`src/rtl/tmds_decoder_if.sv`:
```
// TMDS channel decoder bus: deserialized words in, decoded symbols and
// alignment status out. The source of raw words uses the master view; the
// decoder uses the slave view.
interface tmds_decoder_if;
    logic [9:0] i_raw;
    logic       i_raw_valid;
    logic [7:0] o_data;
    logic [1:0] o_ctrl;
    logic       o_de;
    logic       o_valid;
    logic       o_locked;
    logic [3:0] o_offset;

    modport master (
        output i_raw,
        output i_raw_valid,
        input  o_data,
        input  o_ctrl,
        input  o_de,
        input  o_valid,
        input  o_locked,
        input  o_offset
    );

    modport slave (
        input  i_raw,
        input  i_raw_valid,
        output o_data,
        output o_ctrl,
        output o_de,
        output o_valid,
        output o_locked,
        output o_offset
    );
endinterface

```
`src/rtl/tmds_decoder.sv`:
```
// Receive-side TMDS channel decoder. Bit-slips the 10-bit deserialized stream
// until control tokens line up, then decodes each aligned word into a pixel
// byte or a 2-bit control code through a two-stage pipeline.
module tmds_decoder #(
    parameter int SEARCH_WORDS = 2048,
    parameter int LOCK_TOKENS  = 8,
    parameter int LOSS_WORDS   = 4096
) (
    input  logic          i_clk,
    input  logic          i_rst,
    tmds_decoder_if.slave bus
);

    localparam int TOK_W  = $clog2(LOCK_TOKENS + 1);
    localparam int IDLE_W = $clog2(SEARCH_WORDS + 1);
    localparam int LOSS_W = $clog2(LOSS_WORDS + 1);

    localparam logic [TOK_W-1:0]  TOK_MAX  = TOK_W'(LOCK_TOKENS);
    localparam logic [IDLE_W-1:0] IDLE_MAX = IDLE_W'(SEARCH_WORDS);
    localparam logic [LOSS_W-1:0] LOSS_MAX = LOSS_W'(LOSS_WORDS);

    typedef enum logic [1:0] {
        ST_SEARCH = 2'd0,
        ST_SLIP   = 2'd1,
        ST_LOCKED = 2'd2
    } state_t;

    // Returns {hit, code}; hit=1 when the word is one of the four control tokens.
    function automatic logic [2:0] token_lookup(input logic [9:0] w);
        logic [2:0] r;
        case (w)
            10'b1101010100: r = 3'b100;
            10'b0010101011: r = 3'b101;
            10'b0101010100: r = 3'b110;
            10'b1010101011: r = 3'b111;
            default:        r = 3'b000;
        endcase
        return r;
    endfunction

    // Undo the optional inversion, then undo the XOR/XNOR transition chain.
    function automatic logic [7:0] tmds_data_decode(input logic [9:0] q);
        logic [7:0] d;
        logic [7:0] x;
        d = q[9] ? ~q[7:0] : q[7:0];
        x = d ^ {d[6:0], 1'b0};
        return q[8] ? x : (x ^ 8'hFE);
    endfunction

    state_t              state_q, state_d;
    logic [3:0]          offset_q, offset_d;
    logic [TOK_W-1:0]    tok_cnt_q, tok_cnt_d;
    logic [IDLE_W-1:0]   idle_cnt_q, idle_cnt_d;
    logic [LOSS_W-1:0]   loss_cnt_q, loss_cnt_d;
    logic [9:0]          prev_raw_q, prev_raw_d;
    logic [9:0]          s1_word_q, s1_word_d;
    logic                s1_valid_q, s1_valid_d;
    logic [7:0]          data_q, data_d;
    logic [1:0]          ctrl_q, ctrl_d;
    logic                de_q, de_d;
    logic                valid_q, valid_d;
    logic                locked_q, locked_d;

    logic [19:0]         cat_s;
    logic [9:0]          aligned_s;
    logic [2:0]          s1_tok_s;

    // The window uses the post-slip offset so the first word after a slip
    // is already aligned with the new offset against the existing prev_raw.
    assign cat_s     = {bus.i_raw, prev_raw_q};
    assign aligned_s = cat_s[offset_d +: 10];
    assign s1_tok_s  = token_lookup(s1_word_q);

    // Alignment FSM: token/idle/loss counting on valid stage-1 words.
    always_comb begin
        state_d    = state_q;
        offset_d   = offset_q;
        tok_cnt_d  = tok_cnt_q;
        idle_cnt_d = idle_cnt_q;
        loss_cnt_d = loss_cnt_q;
        case (state_q)
            ST_SEARCH: begin
                if (s1_valid_q) begin
                    if (s1_tok_s[2]) begin
                        idle_cnt_d = {IDLE_W{1'b0}};
                        if (tok_cnt_q != TOK_MAX) begin
                            tok_cnt_d = tok_cnt_q + TOK_W'(1);
                        end else begin
                            tok_cnt_d = tok_cnt_q;
                        end
                        if (tok_cnt_d == TOK_MAX) begin
                            state_d    = ST_LOCKED;
                            tok_cnt_d  = {TOK_W{1'b0}};
                            loss_cnt_d = {LOSS_W{1'b0}};
                        end else begin
                            state_d = ST_SEARCH;
                        end
                    end else begin
                        tok_cnt_d = {TOK_W{1'b0}};
                        if (idle_cnt_q != IDLE_MAX) begin
                            idle_cnt_d = idle_cnt_q + IDLE_W'(1);
                        end else begin
                            idle_cnt_d = idle_cnt_q;
                        end
                        if (idle_cnt_d == IDLE_MAX) begin
                            state_d = ST_SLIP;
                        end else begin
                            state_d = ST_SEARCH;
                        end
                    end
                end else begin
                    state_d = ST_SEARCH;
                end
            end
            ST_SLIP: begin
                offset_d   = (offset_q == 4'd9) ? 4'd0 : (offset_q + 4'd1);
                tok_cnt_d  = {TOK_W{1'b0}};
                idle_cnt_d = {IDLE_W{1'b0}};
                state_d    = ST_SEARCH;
            end
            ST_LOCKED: begin
                if (s1_valid_q) begin
                    if (s1_tok_s[2]) begin
                        loss_cnt_d = {LOSS_W{1'b0}};
                    end else begin
                        if (loss_cnt_q != LOSS_MAX) begin
                            loss_cnt_d = loss_cnt_q + LOSS_W'(1);
                        end else begin
                            loss_cnt_d = loss_cnt_q;
                        end
                        if (loss_cnt_d == LOSS_MAX) begin
                            state_d    = ST_SEARCH;
                            tok_cnt_d  = {TOK_W{1'b0}};
                            idle_cnt_d = {IDLE_W{1'b0}};
                            loss_cnt_d = {LOSS_W{1'b0}};
                        end else begin
                            state_d = ST_LOCKED;
                        end
                    end
                end else begin
                    state_d = ST_LOCKED;
                end
            end
            default: begin
                state_d    = ST_SEARCH;
                offset_d   = 4'd0;
                tok_cnt_d  = {TOK_W{1'b0}};
                idle_cnt_d = {IDLE_W{1'b0}};
                loss_cnt_d = {LOSS_W{1'b0}};
            end
        endcase
    end

    // Stage 1: capture the aligned word; the word landing as a slip starts is dropped.
    always_comb begin
        prev_raw_d = prev_raw_q;
        s1_word_d  = s1_word_q;
        s1_valid_d = bus.i_raw_valid && (state_d != ST_SLIP);
        if (bus.i_raw_valid) begin
            prev_raw_d = bus.i_raw;
            s1_word_d  = aligned_s;
        end else begin
            prev_raw_d = prev_raw_q;
            s1_word_d  = s1_word_q;
        end
    end

    // Stage 2: token detect and data decode; outputs hold across input gaps.
    always_comb begin
        data_d   = data_q;
        ctrl_d   = ctrl_q;
        de_d     = de_q;
        locked_d = (state_d == ST_LOCKED);
        valid_d  = s1_valid_q && locked_d;
        if (s1_valid_q) begin
            if (s1_tok_s[2]) begin
                de_d   = 1'b0;
                data_d = 8'h00;
                ctrl_d = s1_tok_s[1:0];
            end else begin
                de_d   = 1'b1;
                data_d = tmds_data_decode(s1_word_q);
                ctrl_d = ctrl_q;
            end
        end else begin
            de_d   = de_q;
            data_d = data_q;
            ctrl_d = ctrl_q;
        end
    end

    // State, counters and pipeline registers with synchronous reset.
    always_ff @(posedge i_clk) begin
        if (i_rst) begin
            state_q    <= ST_SEARCH;
            offset_q   <= 4'd0;
            tok_cnt_q  <= {TOK_W{1'b0}};
            idle_cnt_q <= {IDLE_W{1'b0}};
            loss_cnt_q <= {LOSS_W{1'b0}};
            prev_raw_q <= 10'd0;
            s1_word_q  <= 10'd0;
            s1_valid_q <= 1'b0;
            data_q     <= 8'h00;
            ctrl_q     <= 2'b00;
            de_q       <= 1'b0;
            valid_q    <= 1'b0;
            locked_q   <= 1'b0;
        end else begin
            state_q    <= state_d;
            offset_q   <= offset_d;
            tok_cnt_q  <= tok_cnt_d;
            idle_cnt_q <= idle_cnt_d;
            loss_cnt_q <= loss_cnt_d;
            prev_raw_q <= prev_raw_d;
            s1_word_q  <= s1_word_d;
            s1_valid_q <= s1_valid_d;
            data_q     <= data_d;
            ctrl_q     <= ctrl_d;
            de_q       <= de_d;
            valid_q    <= valid_d;
            locked_q   <= locked_d;
        end
    end

    assign bus.o_data   = data_q;
    assign bus.o_ctrl   = ctrl_q;
    assign bus.o_de     = de_q;
    assign bus.o_valid  = valid_q;
    assign bus.o_locked = locked_q;
    assign bus.o_offset = offset_q;

endmodule
```
`src/flat_wrapper.sv`:
```
// flat-port wrapper written by rule: the top's interface ports become plain ports
module tmds_decoder_flat 
#(
    parameter int SEARCH_WORDS = 2048,
    parameter int LOCK_TOKENS  = 8,
    parameter int LOSS_WORDS   = 4096
)
  (i_clk, i_rst, bus_i_raw, bus_i_raw_valid, bus_o_data, bus_o_ctrl, bus_o_de, bus_o_valid, bus_o_locked, bus_o_offset);
  tmds_decoder_if bus_i ();
  input  logic i_clk;
  input  logic i_rst;
  input wire logic [$bits(bus_i.i_raw)-1:0] bus_i_raw;
  input wire logic [$bits(bus_i.i_raw_valid)-1:0] bus_i_raw_valid;
  output wire logic [$bits(bus_i.o_data)-1:0] bus_o_data;
  output wire logic [$bits(bus_i.o_ctrl)-1:0] bus_o_ctrl;
  output wire logic [$bits(bus_i.o_de)-1:0] bus_o_de;
  output wire logic [$bits(bus_i.o_valid)-1:0] bus_o_valid;
  output wire logic [$bits(bus_i.o_locked)-1:0] bus_o_locked;
  output wire logic [$bits(bus_i.o_offset)-1:0] bus_o_offset;
  assign bus_i.i_raw = bus_i_raw;
  assign bus_i.i_raw_valid = bus_i_raw_valid;
  assign bus_o_data = bus_i.o_data;
  assign bus_o_ctrl = bus_i.o_ctrl;
  assign bus_o_de = bus_i.o_de;
  assign bus_o_valid = bus_i.o_valid;
  assign bus_o_locked = bus_i.o_locked;
  assign bus_o_offset = bus_i.o_offset;
  tmds_decoder #(.SEARCH_WORDS(SEARCH_WORDS), .LOCK_TOKENS(LOCK_TOKENS), .LOSS_WORDS(LOSS_WORDS)) u_core (.i_clk(i_clk), .i_rst(i_rst), .bus(bus_i));
endmodule
```
`config.mk`:
```
export PLATFORM = asap7
export DESIGN_NAME = tmds_decoder_flat
export DESIGN_NICKNAME = d
export VERILOG_FILES = /design/src/rtl/tmds_decoder_if.sv /design/src/rtl/tmds_decoder.sv /design/src/flat_wrapper.sv
export SDC_FILE = /design/constraint.sdc
export NUM_CORES = 1
export LEC_CHECK = 0
export ABC_AREA = 1
export ABC_CLOCK_PERIOD_IN_PS = 220
export BUFFER_PORTS_ARGS = -buffer_cell BUFx2_ASAP7_75t_R
export CAP_MARGIN = 30
export CORE_MARGIN = 1.5
export CORE_UTILIZATION = 30
export CORNER = BC
export DETAILED_ROUTE_END_ITERATION = 8
export GPL_TIMING_DRIVEN = 0
export HOLD_SLACK_MARGIN = 2.0
export PLACE_DENSITY = 0.46
export SYNTH_ARGS = -nofsm -noshare
export SYNTH_HDL_FRONTEND = slang
export SYNTH_SLANG_ARGS = --single-unit
```
`constraint.sdc`:
```
# times in ps, capacitances in fF
create_clock -name i_clk -period 220 [get_ports i_clk]
set_input_delay 55 -clock i_clk [delete_from_list [all_inputs] [get_ports i_clk]]
set_output_delay 55 -clock i_clk [all_outputs]
set_load 1 [all_outputs]
```
==> run metrics, run 1 <==
clock tree buffer depth 2; Final Worst Setup Slack ~7.7 ps; Num CTS Buffers 9; Final Cell Area 93.3 um^2; share of cells above drive strength 1 between 30% and 40%; CTS root buf BUFx4; Layout Nets a little under 800; Hold EP u_core.prev_raw_q[1]$_SDFFE_PP0P_; Die X roughly 19 um; Final min period 212 ps; post-synthesis sequential area ratio between 20% and 30%; Detail Route Antenna Nets 0; WL per Instance 1.86 um; Hold WS between 20 and 25 ps; static leakage 0.0647 uW; post-synth top area share 24.5%; HP Class input pin to register; Distinct cells, synth 34; Placement Setup Slack -20.4 ps; Pwr Density around 13,000 mW/mm^2; latest clock arrival within the worst-skew pair 48 ps; critical path peak fanout 6; DRC viols 0; M2 WL ~770 um; Avg Cell Area, Syn 0.119 um^2; Slew HR 82.8%; Worst-path clk slew 17 ps; Die Height 19.4 um; top post-synthesis cells by count NAND2x1 (85), INVx1 (75), DFFHQNx1 (68), NOR2x1 (68), OAI21x1 (62); Synth Instances 682; CORE AREA 265 um^2; PortBufs 28; Post-synth ARST share 0%; M4 WL 87 um; synthesized area 80.8 um^2; CTS tree done; Hold Path Cell Cnt 2; r2r setup slk 8 ps; number of DRC markers in iteration 0 37; Req. time, crit path 260 ps; htree depth 3; Synthesized Nets 695; vias in the first global route 5,148; peak supply drop 4.58 mV; largest net degree at the start of global routing 12; Synth Warn # 1; Pwr Total 1180 uW; area leader, netlist DFFHQNx1; worst r2r path cells 10; Startpoint Class register; Overflow after GRT 0; Yosys reg bits 68; crit path DAT 253 ps; post-DR vias/cell just over 6; crit path kind register to register; cts-stage hold buffer count 0; via count between 5,000 and 6,000; skew final 3.03 ps; Initial Util 30.5%; fillers 1,326; Reg-to-Reg End u_core.idle_cnt_q[3]$_SDFFE_PP0P_; critical path endpoint category register; Die ar. 377 um^2; standard-cell rows 60; DRT Pass-1 Iters 3; Final Max Tran Viols 0; MaxCap Viol Count 0; placed inst area 86.4 um^2; Tot GR Track Use between 5 and 6%; hold path start bus_i_raw[1]; final setup vio count 0; Final Hold Vio Count 0; # diodes 0; Worst-Margin Slew 55.1 ps; dpl hpwl 1.29 mm; Most used DFF post-synth DFFHQNx1; area grow syn2layout 15.5%; Register Area 19.9 um^2; M3 routed WL between 700 and 800 um; RSZ-0062 raised after global routing yes; Reg-to-Reg Start u_core.s1_word_q[5]$_SDFFE_PP0P_; status finished clean; Max Fclk 4710 MHz; Critical Path Source u_core.s1_word_q[5]$_SDFFE_PP0P_; Ports 30; first-pass GRT wire length between 2 and 3 mm; Synth area leaders DFFHQNx1 (25%), NAND2x1 (9.2%), OAI21x1 (8.9%), AOI21x1 (8.2%), NOR2x1 (7.4%); top-count cell post-synth NAND2x1; routability cong. 0.523; area occupied by multi-input gates about 54 um^2; Clock Sinks 68; final cycle utilization of the critical path 96.5%; final WL between 1.5 and 2 mm
[flip-flops by register name, indices dropped and copies added, names as in the netlist]
signal / count
u_core.bus.o_data: 8
u_core.state_q: 2
u_core.loss_cnt_q: 13
u_core.prev_raw_q: 10
u_core.bus.o_de: 1
u_core.s1_word_q: 10
u_core.tok_cnt_q: 4
u_core.bus.o_ctrl: 2
u_core.idle_cnt_q: 12
u_core.s1_valid_q: 1
u_core.bus.o_offset: 4
u_core.bus.o_valid: 1
[power breakdown]
| group | total (uW) | switching [uW] | internal, uW |
|---|---|---|---|
| Clock | 395 | 181 | 215 |
| Combinational | 272 | 142 | 129 |
| Sequential | 515 | 24.8 | 490 |
| Total | 1180 | 348 | 833 |
[cells in the final DEF (no fill, tap or decap), drive strengths merged]
master,netlist,layout
BUF,29,116
NAND2,91,91
INV,89,91
NOR2,89,89
DFFHQN,68,68
OAI21,62,62
AOI21,57,57
AND2,48,48
AO21,35,35
AND3,25,25
XOR2,19,19
NAND3,19,19
NOR3,14,14
OA21,13,13
OR2,9,9
AND4,7,7
XNOR2,3,3
OR3,2,2
AO22,1,1
OR4,1,1
OA211,1,1
[through the flow]
stage / utilization (%) / TNS, ps / instances
6_report: 35.2 / 0 / 891
4_1_cts: 34.0 / 0 / 861
3_5_place_dp: 32.6 / -566 / 830
3_3_place_gp: 32.6 / -545 / 830
5_1_grt: 35.2 / -2.87 / 891
2_1_floorplan: - / 0 / 682
[worst max-delay path by stage]
stage               depth (start not counted)  slack, ps                            endpoint
floorplan                                   9          1   u_core.idle_cnt_q[0]$_SDFFE_PP0P_
global placement                            9        -20   u_core.idle_cnt_q[9]$_SDFFE_PP0P_
detailed placement                          9        -20   u_core.idle_cnt_q[9]$_SDFFE_PP0P_
CTS                                        10        0.5    u_core.s1_word_q[1]$_SDFFE_PP0P_
global route                               10         -1  u_core.idle_cnt_q[10]$_SDFFE_PP0P_
finish                                     10          8   u_core.idle_cnt_q[3]$_SDFFE_PP0P_
[worst max-delay path: stages (launching register included)]
cell      delay, ps
DFFHQNx2         49
BUFx6f           18
NOR2x2            8
AND3x1           20
NAND3x1          13
NAND2x2          15
AOI21x1          14
NAND2x2          24
BUFx4f           22
OAI21x1          11
NOR2x2            8
[final cells by class]
class / instances / share of cell area (%)
plain buffers: 29 / 3.55
clock buffers: 13 / 1.95
clock inverters: 2 / 0.156
inverters: 89 / 4.61
multi-input cells: 496 / 57.7
flip-flops and latches: 68 / 21.4
well taps: 120 / 3.75
repair buffers: 74 / 6.91
[layer usage]
layer | part of all wire, % | track usage, %
M3 | 46 | 10.1
M4 | 5.2 | 1.77
M7 | 0 | 0
M5 | 1.9 | 1.17
M2 | 47 | 13.0
M6 | 0 | 0
[cells by family after synthesis]
| group | count (synthesis) | share of synthesized area, % |
|---|---|---|
| and+or+nand+nor | 305 | 38.9 |
| DFF | 68 | 24.5 |
| AOI/OAI and AO/OA | 169 | 22.9 |
| buffers and inverters | 118 | 9.27 |
| xor gates and xnor gates | 22 | 4.37 |
[repair_timing]
action | CTS | global route
gates cloned | 0 | 2
endpoints found under the setup margin | 38 | 35
setup buffers | 16 | 29
pin swaps | 3 | 15
gates resized for setup | 5 | 14
(Power assumes the default switching activity.)
==> run 2: changes to the inputs <==
--- a/config.mk
+++ b/config.mk
@@ -8,13 +8,13 @@
 export ABC_AREA = 1
 export ABC_CLOCK_PERIOD_IN_PS = 220
 export BUFFER_PORTS_ARGS = -buffer_cell BUFx2_ASAP7_75t_R
-export CAP_MARGIN = 30
 export CORE_MARGIN = 1.5
 export CORE_UTILIZATION = 30
 export CORNER = BC
 export DETAILED_ROUTE_END_ITERATION = 8
 export GPL_TIMING_DRIVEN = 0
 export HOLD_SLACK_MARGIN = 2.0
+export MAX_ROUTING_LAYER = M5
 export PLACE_DENSITY = 0.46
 export SYNTH_ARGS = -nofsm -noshare
 export SYNTH_HDL_FRONTEND = slang
==> run 2 against run 1 <==
Hold slack gained 0.22 ps. Routed wire length shrank 0.96%. Combinational power is 3% lower. Core utilization shrank 0.33 points. First-iteration DRC count grew 11%. Sequential share of layout area rose by 0.20 points. Critical path type unchanged. Highest routed layer unchanged.
==> run metrics, run 2 (synthesis gave the netlist of run 1 again) <==
Reg-to-Reg Start u_core.s1_word_q[4]$_SDFFE_PP0P_; MaxCap Viol Count 0 (unchanged); Die ar. 377 um^2 (unchanged); largest net degree at the start of global routing 12 (unchanged); Register Area 19.9 um^2 (unchanged); Final Max Tran Viols 0 (unchanged); Detail Route Antenna Nets 0 (unchanged); CP max-delay cell DFFHQNx2; Worst-Margin Slew 54.6 ps (-0.516 ps); Critical Path Source u_core.s1_word_q[4]$_SDFFE_PP0P_; PortBufs 28 (unchanged); final cell count without fillers 884 (-0.79%); CP Capture Point u_core.tok_cnt_q[3]$_SDFFE_PP0P_; Die X 19.4 um (unchanged); clock share of power 33.7% (+0.2 points); DRT Pass-1 Iters 3 (unchanged); # diodes 0 (unchanged); Num CTS Buffers 9 (unchanged); critical path peak fanout 10 (+4); Startpoint Class register; via count 5,417 (-0.71%); number of DRC markers in iteration 0 41 (+11%); latest clock arrival within the worst-skew pair 50 ps (+2 ps); Overflow after GRT 0 (unchanged); area occupied by multi-input gates 53.6 um^2 (-0.43%); Pwr Density 12,700 mW/mm^2 (+0.45%); r2r setup slk 9 ps (about the same); most common cell after layout, fill and taps aside NAND2x1; fillers 1,325 (-0.075%); area grow syn2layout 14.4%; crit-path max cell delay 52 ps (+4 ps); max reg flops 13 (unchanged); commonest cells after routing, fill and taps aside NAND2x1 (85), INVx1 (75), NOR2x1 (68); sw frac 29.5% (+0.075 points); placed inst area 86.4 um^2 (unchanged); Psw 347 uW (-0.24%); critical path endpoint category register; standard-cell rows 60 (unchanged); WL per Instance 1.86 um (-0.18%); final WL 1.64 mm (-0.96%); htree depth 3 (unchanged); DRC viols 0 (unchanged); first-pass GRT wire length 2.62 mm (about the same); RSZ-0062 raised after global routing yes; crit path kind register to register; Final Cell Area 92.5 um^2 (-0.94%); Ports 30 (unchanged); register with the highest flop count u_core.loss_cnt_q; CTS root buf BUFx4; HP Class input pin to register; routability cong. 0.571 (+9.1%); Die Height 19.4 um (unchanged); CTS tree done; post-DR vias/cell 6.13 (about the same); Slew HR 82.9% (+0.16 points); Layout Utilization 34.9% (-0.33 points); Tot GR Track Use 6.93% (+1.6 points); worst r2r path cells 10 (unchanged); CORE AREA 265 um^2 (unchanged); Flop pwr share 43.8% (+0.2 points); Worst-path clk slew 17 ps (about the same); peak supply drop 4.57 mV (about the same); crit-path cells INVx4, NOR2x2, AND3x1, NAND3x1, NAND2x2, AOI21x1, NAND2x2, BUFx12f, NAND2x1, AOI21x1; share of cells above drive strength 1 33.5% (-0.73 points); Comb power frac 22.5% (-0.5 points); Final Hold Vio Count 0 (unchanged); Pwr Total 1180 uW (-0.50%); Layout Nets 773 (-0.90%); skew final 4.57 ps (+1.55 ps); Req. time, crit path 256 ps (-4 ps); dpl hpwl 1.29 mm (unchanged); Max Fclk 4740 MHz (+0.69%); clock tree buffer depth 2 (unchanged); Final min period 211 ps (-1.46 ps); Initial Util 30.5% (unchanged); final setup vio count 0 (unchanged); static leakage 0.0636 uW (-1.8%); biggest regs u_core.loss_cnt_q: 13 flops, u_core.idle_cnt_q: 12 flops; Reg-to-Reg End u_core.tok_cnt_q[3]$_SDFFE_PP0P_; status finished clean; Pint 828 uW (-0.60%); crit path DAT 247 ps (-5 ps); Clock Sinks 68 (unchanged); Placed Cells incl. Taps 830 (unchanged); vias in the first global route 5,145 (-0.058%); final cycle utilization of the critical path 95.8% (-0.66 points)
==> run 2: cell types whose count changed in the layout (fill, tap and decap cells not counted) <==
cell,before,now
AND2x2,38,41
NOR2x2,22,21
BUFx4f,4,3
BUFx3,42,36
AND2x4,10,7
NOR2x1,67,68
==> run 2: layout make-up <==
type,instances,area share (%)
clock inverters,2,0.158
plain buffers,29,3.58
well taps,120,3.78
clock buffers,13,1.97
inverters,89,4.65
repair buffers,67,6.28
multi-input cells,496,58.0
flip-flops and latches,68,21.6
==> run 2: metrics by stage <==
step	TNS, ps	hold slack, ps	worst slack (ps)
2_1_floorplan	0	40.8	1.03
3_3_place_gp	-549	42.4	-20.0
3_5_place_dp	-570	43.0	-20.5
4_1_cts	0	20.3	0.575
5_1_grt	-0.550	19.0	-0.550
6_report	0	22.0	9.16
==> run 2: power by group through the flow <==
stage	clock network (uW)	registers, uW	logic [uW]
6_report	396	515	265
5_1_grt	418	516	278
4_1_cts	404	515	264
3_5_place_dp	0	533	255
3_3_place_gp	0	532	254
2_1_floorplan	0	529	224
==> run 2: layer usage <==
layer	GRT usage [%]	routed length (um)	part of all wire, %	up-vias
M1	-	-	-	2330
M2	13.0	763	46	2943
M3	10.0	760	46	117
M4	1.74	86	5.2	27
M5	1.22	33	2.0	0
M6	-	0	0	0
M7	-	0	0	-
==> run 2: timing repair <==
action / in CTS / in global routing
gates cloned: 0 / 1
resized for setup: 5 / 8
setup buffers: 16 / 22
pin swaps: 3 / 11
hold buffers: 0 / 0
setup endpoints to repair: 38 / 35
==> run 2: worst min-delay path by stage <==
stage                                      startpoint                           endpoint  slack [ps]  cells past startpoint
floorplan           u_core.loss_cnt_q[0]$_SDFFE_PP0P_  u_core.loss_cnt_q[0]$_SDFFE_PP0P_          41                      1
global placement    u_core.loss_cnt_q[0]$_SDFFE_PP0P_  u_core.loss_cnt_q[0]$_SDFFE_PP0P_          42                      1
detailed placement  u_core.loss_cnt_q[0]$_SDFFE_PP0P_  u_core.loss_cnt_q[0]$_SDFFE_PP0P_          43                      1
CTS                                      bus_i_raw[1]  u_core.prev_raw_q[1]$_SDFFE_PP0P_          20                      2
global route                             bus_i_raw[1]  u_core.prev_raw_q[1]$_SDFFE_PP0P_          19                      2
finish                                   bus_i_raw[1]  u_core.prev_raw_q[1]$_SDFFE_PP0P_          22                      2
==> run 2: worst max-delay path: cells and delay by family, from the launching register on <==
kind | cells | cell delay, ps
and+or+nand+nor | 6 | 92
DFF | 1 | 52
buffers and inverters | 2 | 28
AOI/OAI and AO/OA | 2 | 23
==> run 3: changes to the inputs <==
--- a/config.mk
+++ b/config.mk
@@ -7,11 +7,13 @@
 export LEC_CHECK = 0
 export ABC_AREA = 1
 export ABC_CLOCK_PERIOD_IN_PS = 220
-export BUFFER_PORTS_ARGS = -buffer_cell BUFx2_ASAP7_75t_R
+export BUFFER_PORTS_ARGS = -buffer_cell BUFx4_ASAP7_75t_R
 export CORE_MARGIN = 1.5
 export CORE_UTILIZATION = 30
 export CORNER = BC
+export CTS_CLUSTER_SIZE = 30
 export DETAILED_ROUTE_END_ITERATION = 8
+export GPL_ROUTABILITY_DRIVEN = 0
 export GPL_TIMING_DRIVEN = 0
 export HOLD_SLACK_MARGIN = 2.0
 export MAX_ROUTING_LAYER = M5
==> run 3 against run 2 <==
Global-route usage is essentially flat. Setup slack lost 1.9 ps. Total power increased by 6.5%. First-iteration DRC count up 54%. Combinational power up 3%. Critical path type unchanged. Largest power group unchanged.
==> run metrics, run 3 (synthesis gave the netlist of run 1 again) <==
status finished clean; area grow syn2layout 16.1%; sw frac 29.6% (+0.086 points); largest net degree at the start of global routing 14 (+2); Hold EP u_core.prev_raw_q[1]$_SDFFE_PP0P_; Flop pwr share 41.1% (-2.7 points); Layout Utilization 35.4% (+0.53 points); Final min period 213 ps (+1.90 ps); first-pass GRT wire length 2.62 mm (about the same); commonest cells after routing, fill and taps aside NAND2x1 (85), INVx1 (75), NOR2x1 (67); number of DRC markers in iteration 0 63 (+54%); Hold Path Cell Cnt 2 (unchanged); CORE AREA 265 um^2 (unchanged); Ports 30 (unchanged); CP dominant cell by count NAND2x1; final cell count without fillers 887 (+0.34%); M4 Resource Use GR 1.65% (-0.091 points); Final Max Tran Viols 0 (unchanged); critical path peak fanout 5 (-5); Worst-path clk slew 19 ps (about the same); Pwr Total 1250 uW (+6.5%); clock tree buffer depth 2 (unchanged); post-DR vias/cell 6.14 (+0.21%); crit path DAT 254 ps (+6 ps); vias in the first global route 5,126 (-0.37%); Comb power frac 21.7% (-0.8 points); crit-path max cell delay 54 ps (+2 ps); share of cells above drive strength 1 33.9% (+0.39 points); # diodes 0 (unchanged); critical path endpoint category register; final setup vio count 0 (unchanged); RSZ-0062 raised after global routing yes; register with the highest flop count u_core.loss_cnt_q; Pwr Density 13,300 mW/mm^2 (+4.9%); most common cell after layout, fill and taps aside NAND2x1; peak supply drop 3.87 mV (-15%); dpl hpwl 1.29 mm (+0.54%); Tot GR Track Use 6.95% (+0.020 points); Initial Util 30.5% (unchanged); Placed Cells incl. Taps 830 (unchanged); r2r setup slk 7 ps (-2 ps); skew final 4.25 ps (-0.324 ps); HP Class input pin to register; final WL 1.66 mm (+0.85%); crit path kind register to register; final cycle utilization of the critical path 96.7% (+0.86 points); M2 global-route usage 13.3% (+0.27 points); DRT Pass-1 Iters 2 (-1); DRC viols 0 (unchanged); Req. time, crit path 261 ps (+4 ps); Hold WS 26.3 ps (+4.27 ps); Slew HR 83.1% (+0.21 points); Final Hold Vio Count 0 (unchanged); biggest regs u_core.loss_cnt_q: 13 flops, u_core.idle_cnt_q: 12 flops; Die Height 19.4 um (unchanged); busiest grt layer M2; Layout Nets 775 (+0.26%); Worst-Margin Slew 54.0 ps (-0.658 ps); Clock Sinks 68 (unchanged); hold path start bus_i_raw[1]; crit-path cells INVx2, NOR2x2, NAND2x1, OAI21x1, NAND2x1, NAND2x1, NOR2x1, OAI21x1, BUFx6f, NOR3x2; standard-cell rows 60 (unchanged); Reg-to-Reg End u_core.loss_cnt_q[7]$_SDFFE_PP0P_; CTS tree done; Startpoint Class register; static leakage 0.0653 uW (+2.7%); MaxCap Viol Count 0 (unchanged); WL per Instance 1.87 um (+0.51%); Reg-to-Reg Start u_core.s1_word_q[5]$_SDFFE_PP0P_; CP max-delay cell DFFHQNx2; Psw 371 uW (+6.9%); htree depth 3 (unchanged); M3 Use GR 9.92% (-0.093 points); Num CTS Buffers 9 (unchanged); latest clock arrival within the worst-skew pair 50 ps (about the same); Detail Route Antenna Nets 0 (unchanged); Pint 882 uW (+6.4%); CTS root buf BUFx4; Die ar. 377 um^2 (unchanged); Max Fclk 4700 MHz (-0.89%); max reg flops 13 (unchanged); worst r2r path cells 10 (unchanged); Overflow after GRT 0 (unchanged); via count 5,447 (+0.55%); PortBufs 28 (unchanged); clock share of power 37.2% (+3.5 points); cts-stage hold buffer count 0 (unchanged); Die X 19.4 um (unchanged)
## run 3: cell count changes in the layout (fill, tap and decap cells not counted), sizes merged
cell | before | now
INV | 91 | 93
BUF | 109 | 110
## run 3: area by class of cell
class / instances / area [um^2]
buffer: 29 / 3.31
multi-input combinational: 496 / 53.7
clock inverter: 4 / 0.394
timing repair buffer: 69 / 6.68
inverter: 89 / 4.33
sequential: 68 / 19.9
clock buffer: 12 / 2.03
tap: 120 / 3.50
fill: 1308 / 171
## run 3: per-layer routing
metal / part of all wire [%] / up-vias / routed length (um)
M1: - / 2335 / -
M2: 47 / 2959 / 781
M3: 46 / 126 / 763
M4: 5.0 / 27 / 83
M5: 1.7 / 0 / 28
M6: 0 / 0 / 0
M7: 0 / - / 0
## run 3: how the worst max path moves through the flow
stage,startpoint,end,cells past startpoint
global placement,u_core.s1_word_q[3]$_SDFFE_PP0P_,u_core.idle_cnt_q[9]$_SDFFE_PP0P_,9
detailed placement,u_core.s1_word_q[3]$_SDFFE_PP0P_,u_core.idle_cnt_q[8]$_SDFFE_PP0P_,9
CTS,u_core.s1_word_q[5]$_SDFFE_PP0P_,u_core.loss_cnt_q[3]$_SDFFE_PP0P_,10
floorplan,u_core.s1_word_q[3]$_SDFFE_PP0P_,u_core.idle_cnt_q[0]$_SDFFE_PP0P_,9
global route,u_core.state_q[0]$_SDFF_PP0_,u_core.s1_word_q[2]$_SDFFE_PP0P_,12
finish,u_core.s1_word_q[5]$_SDFFE_PP0P_,u_core.loss_cnt_q[7]$_SDFFE_PP0P_,10
## run 3: power by group through the flow
| stage | clock, uW | sequential [uW] | combinational, uW |
|---|---|---|---|
| final | 467 | 514 | 272 |
| after detailed placement | 0 | 532 | 261 |
| after CTS | 475 | 515 | 265 |
| after floorplan | 0 | 529 | 224 |
| after global placement | 0 | 532 | 260 |
| after global routing | 489 | 516 | 284 |
## run 3: metrics by stage
step | setup TNS (ps) | setup WS, ps | cell area, um^2
after floorplan | 0 | 1.03 | 80.9
after global placement | -571 | -20.4 | 87.2
after detailed placement | -578 | -21.5 | 87.2
after CTS | 0 | 0.804 | 90.8
after global routing | -2.03 | -0.937 | 93.9
final | 0 | 7.26 | 93.9
## run 3: worst max-delay path: cells and delay by family, from the launching register on
| family | cells | cell delay [ps] |
|---|---|---|
| buf+inv | 2 | 34 |
| compound gates | 2 | 31 |
| flops | 1 | 54 |
| simple gates | 6 | 82 |
## run 3: timing repair
action,4_1_cts,5_1_grt
cloned,0,1
resized for setup,6,10
setup buffers,10,31
pin swaps,4,9
endpoints found under the setup margin,38,32
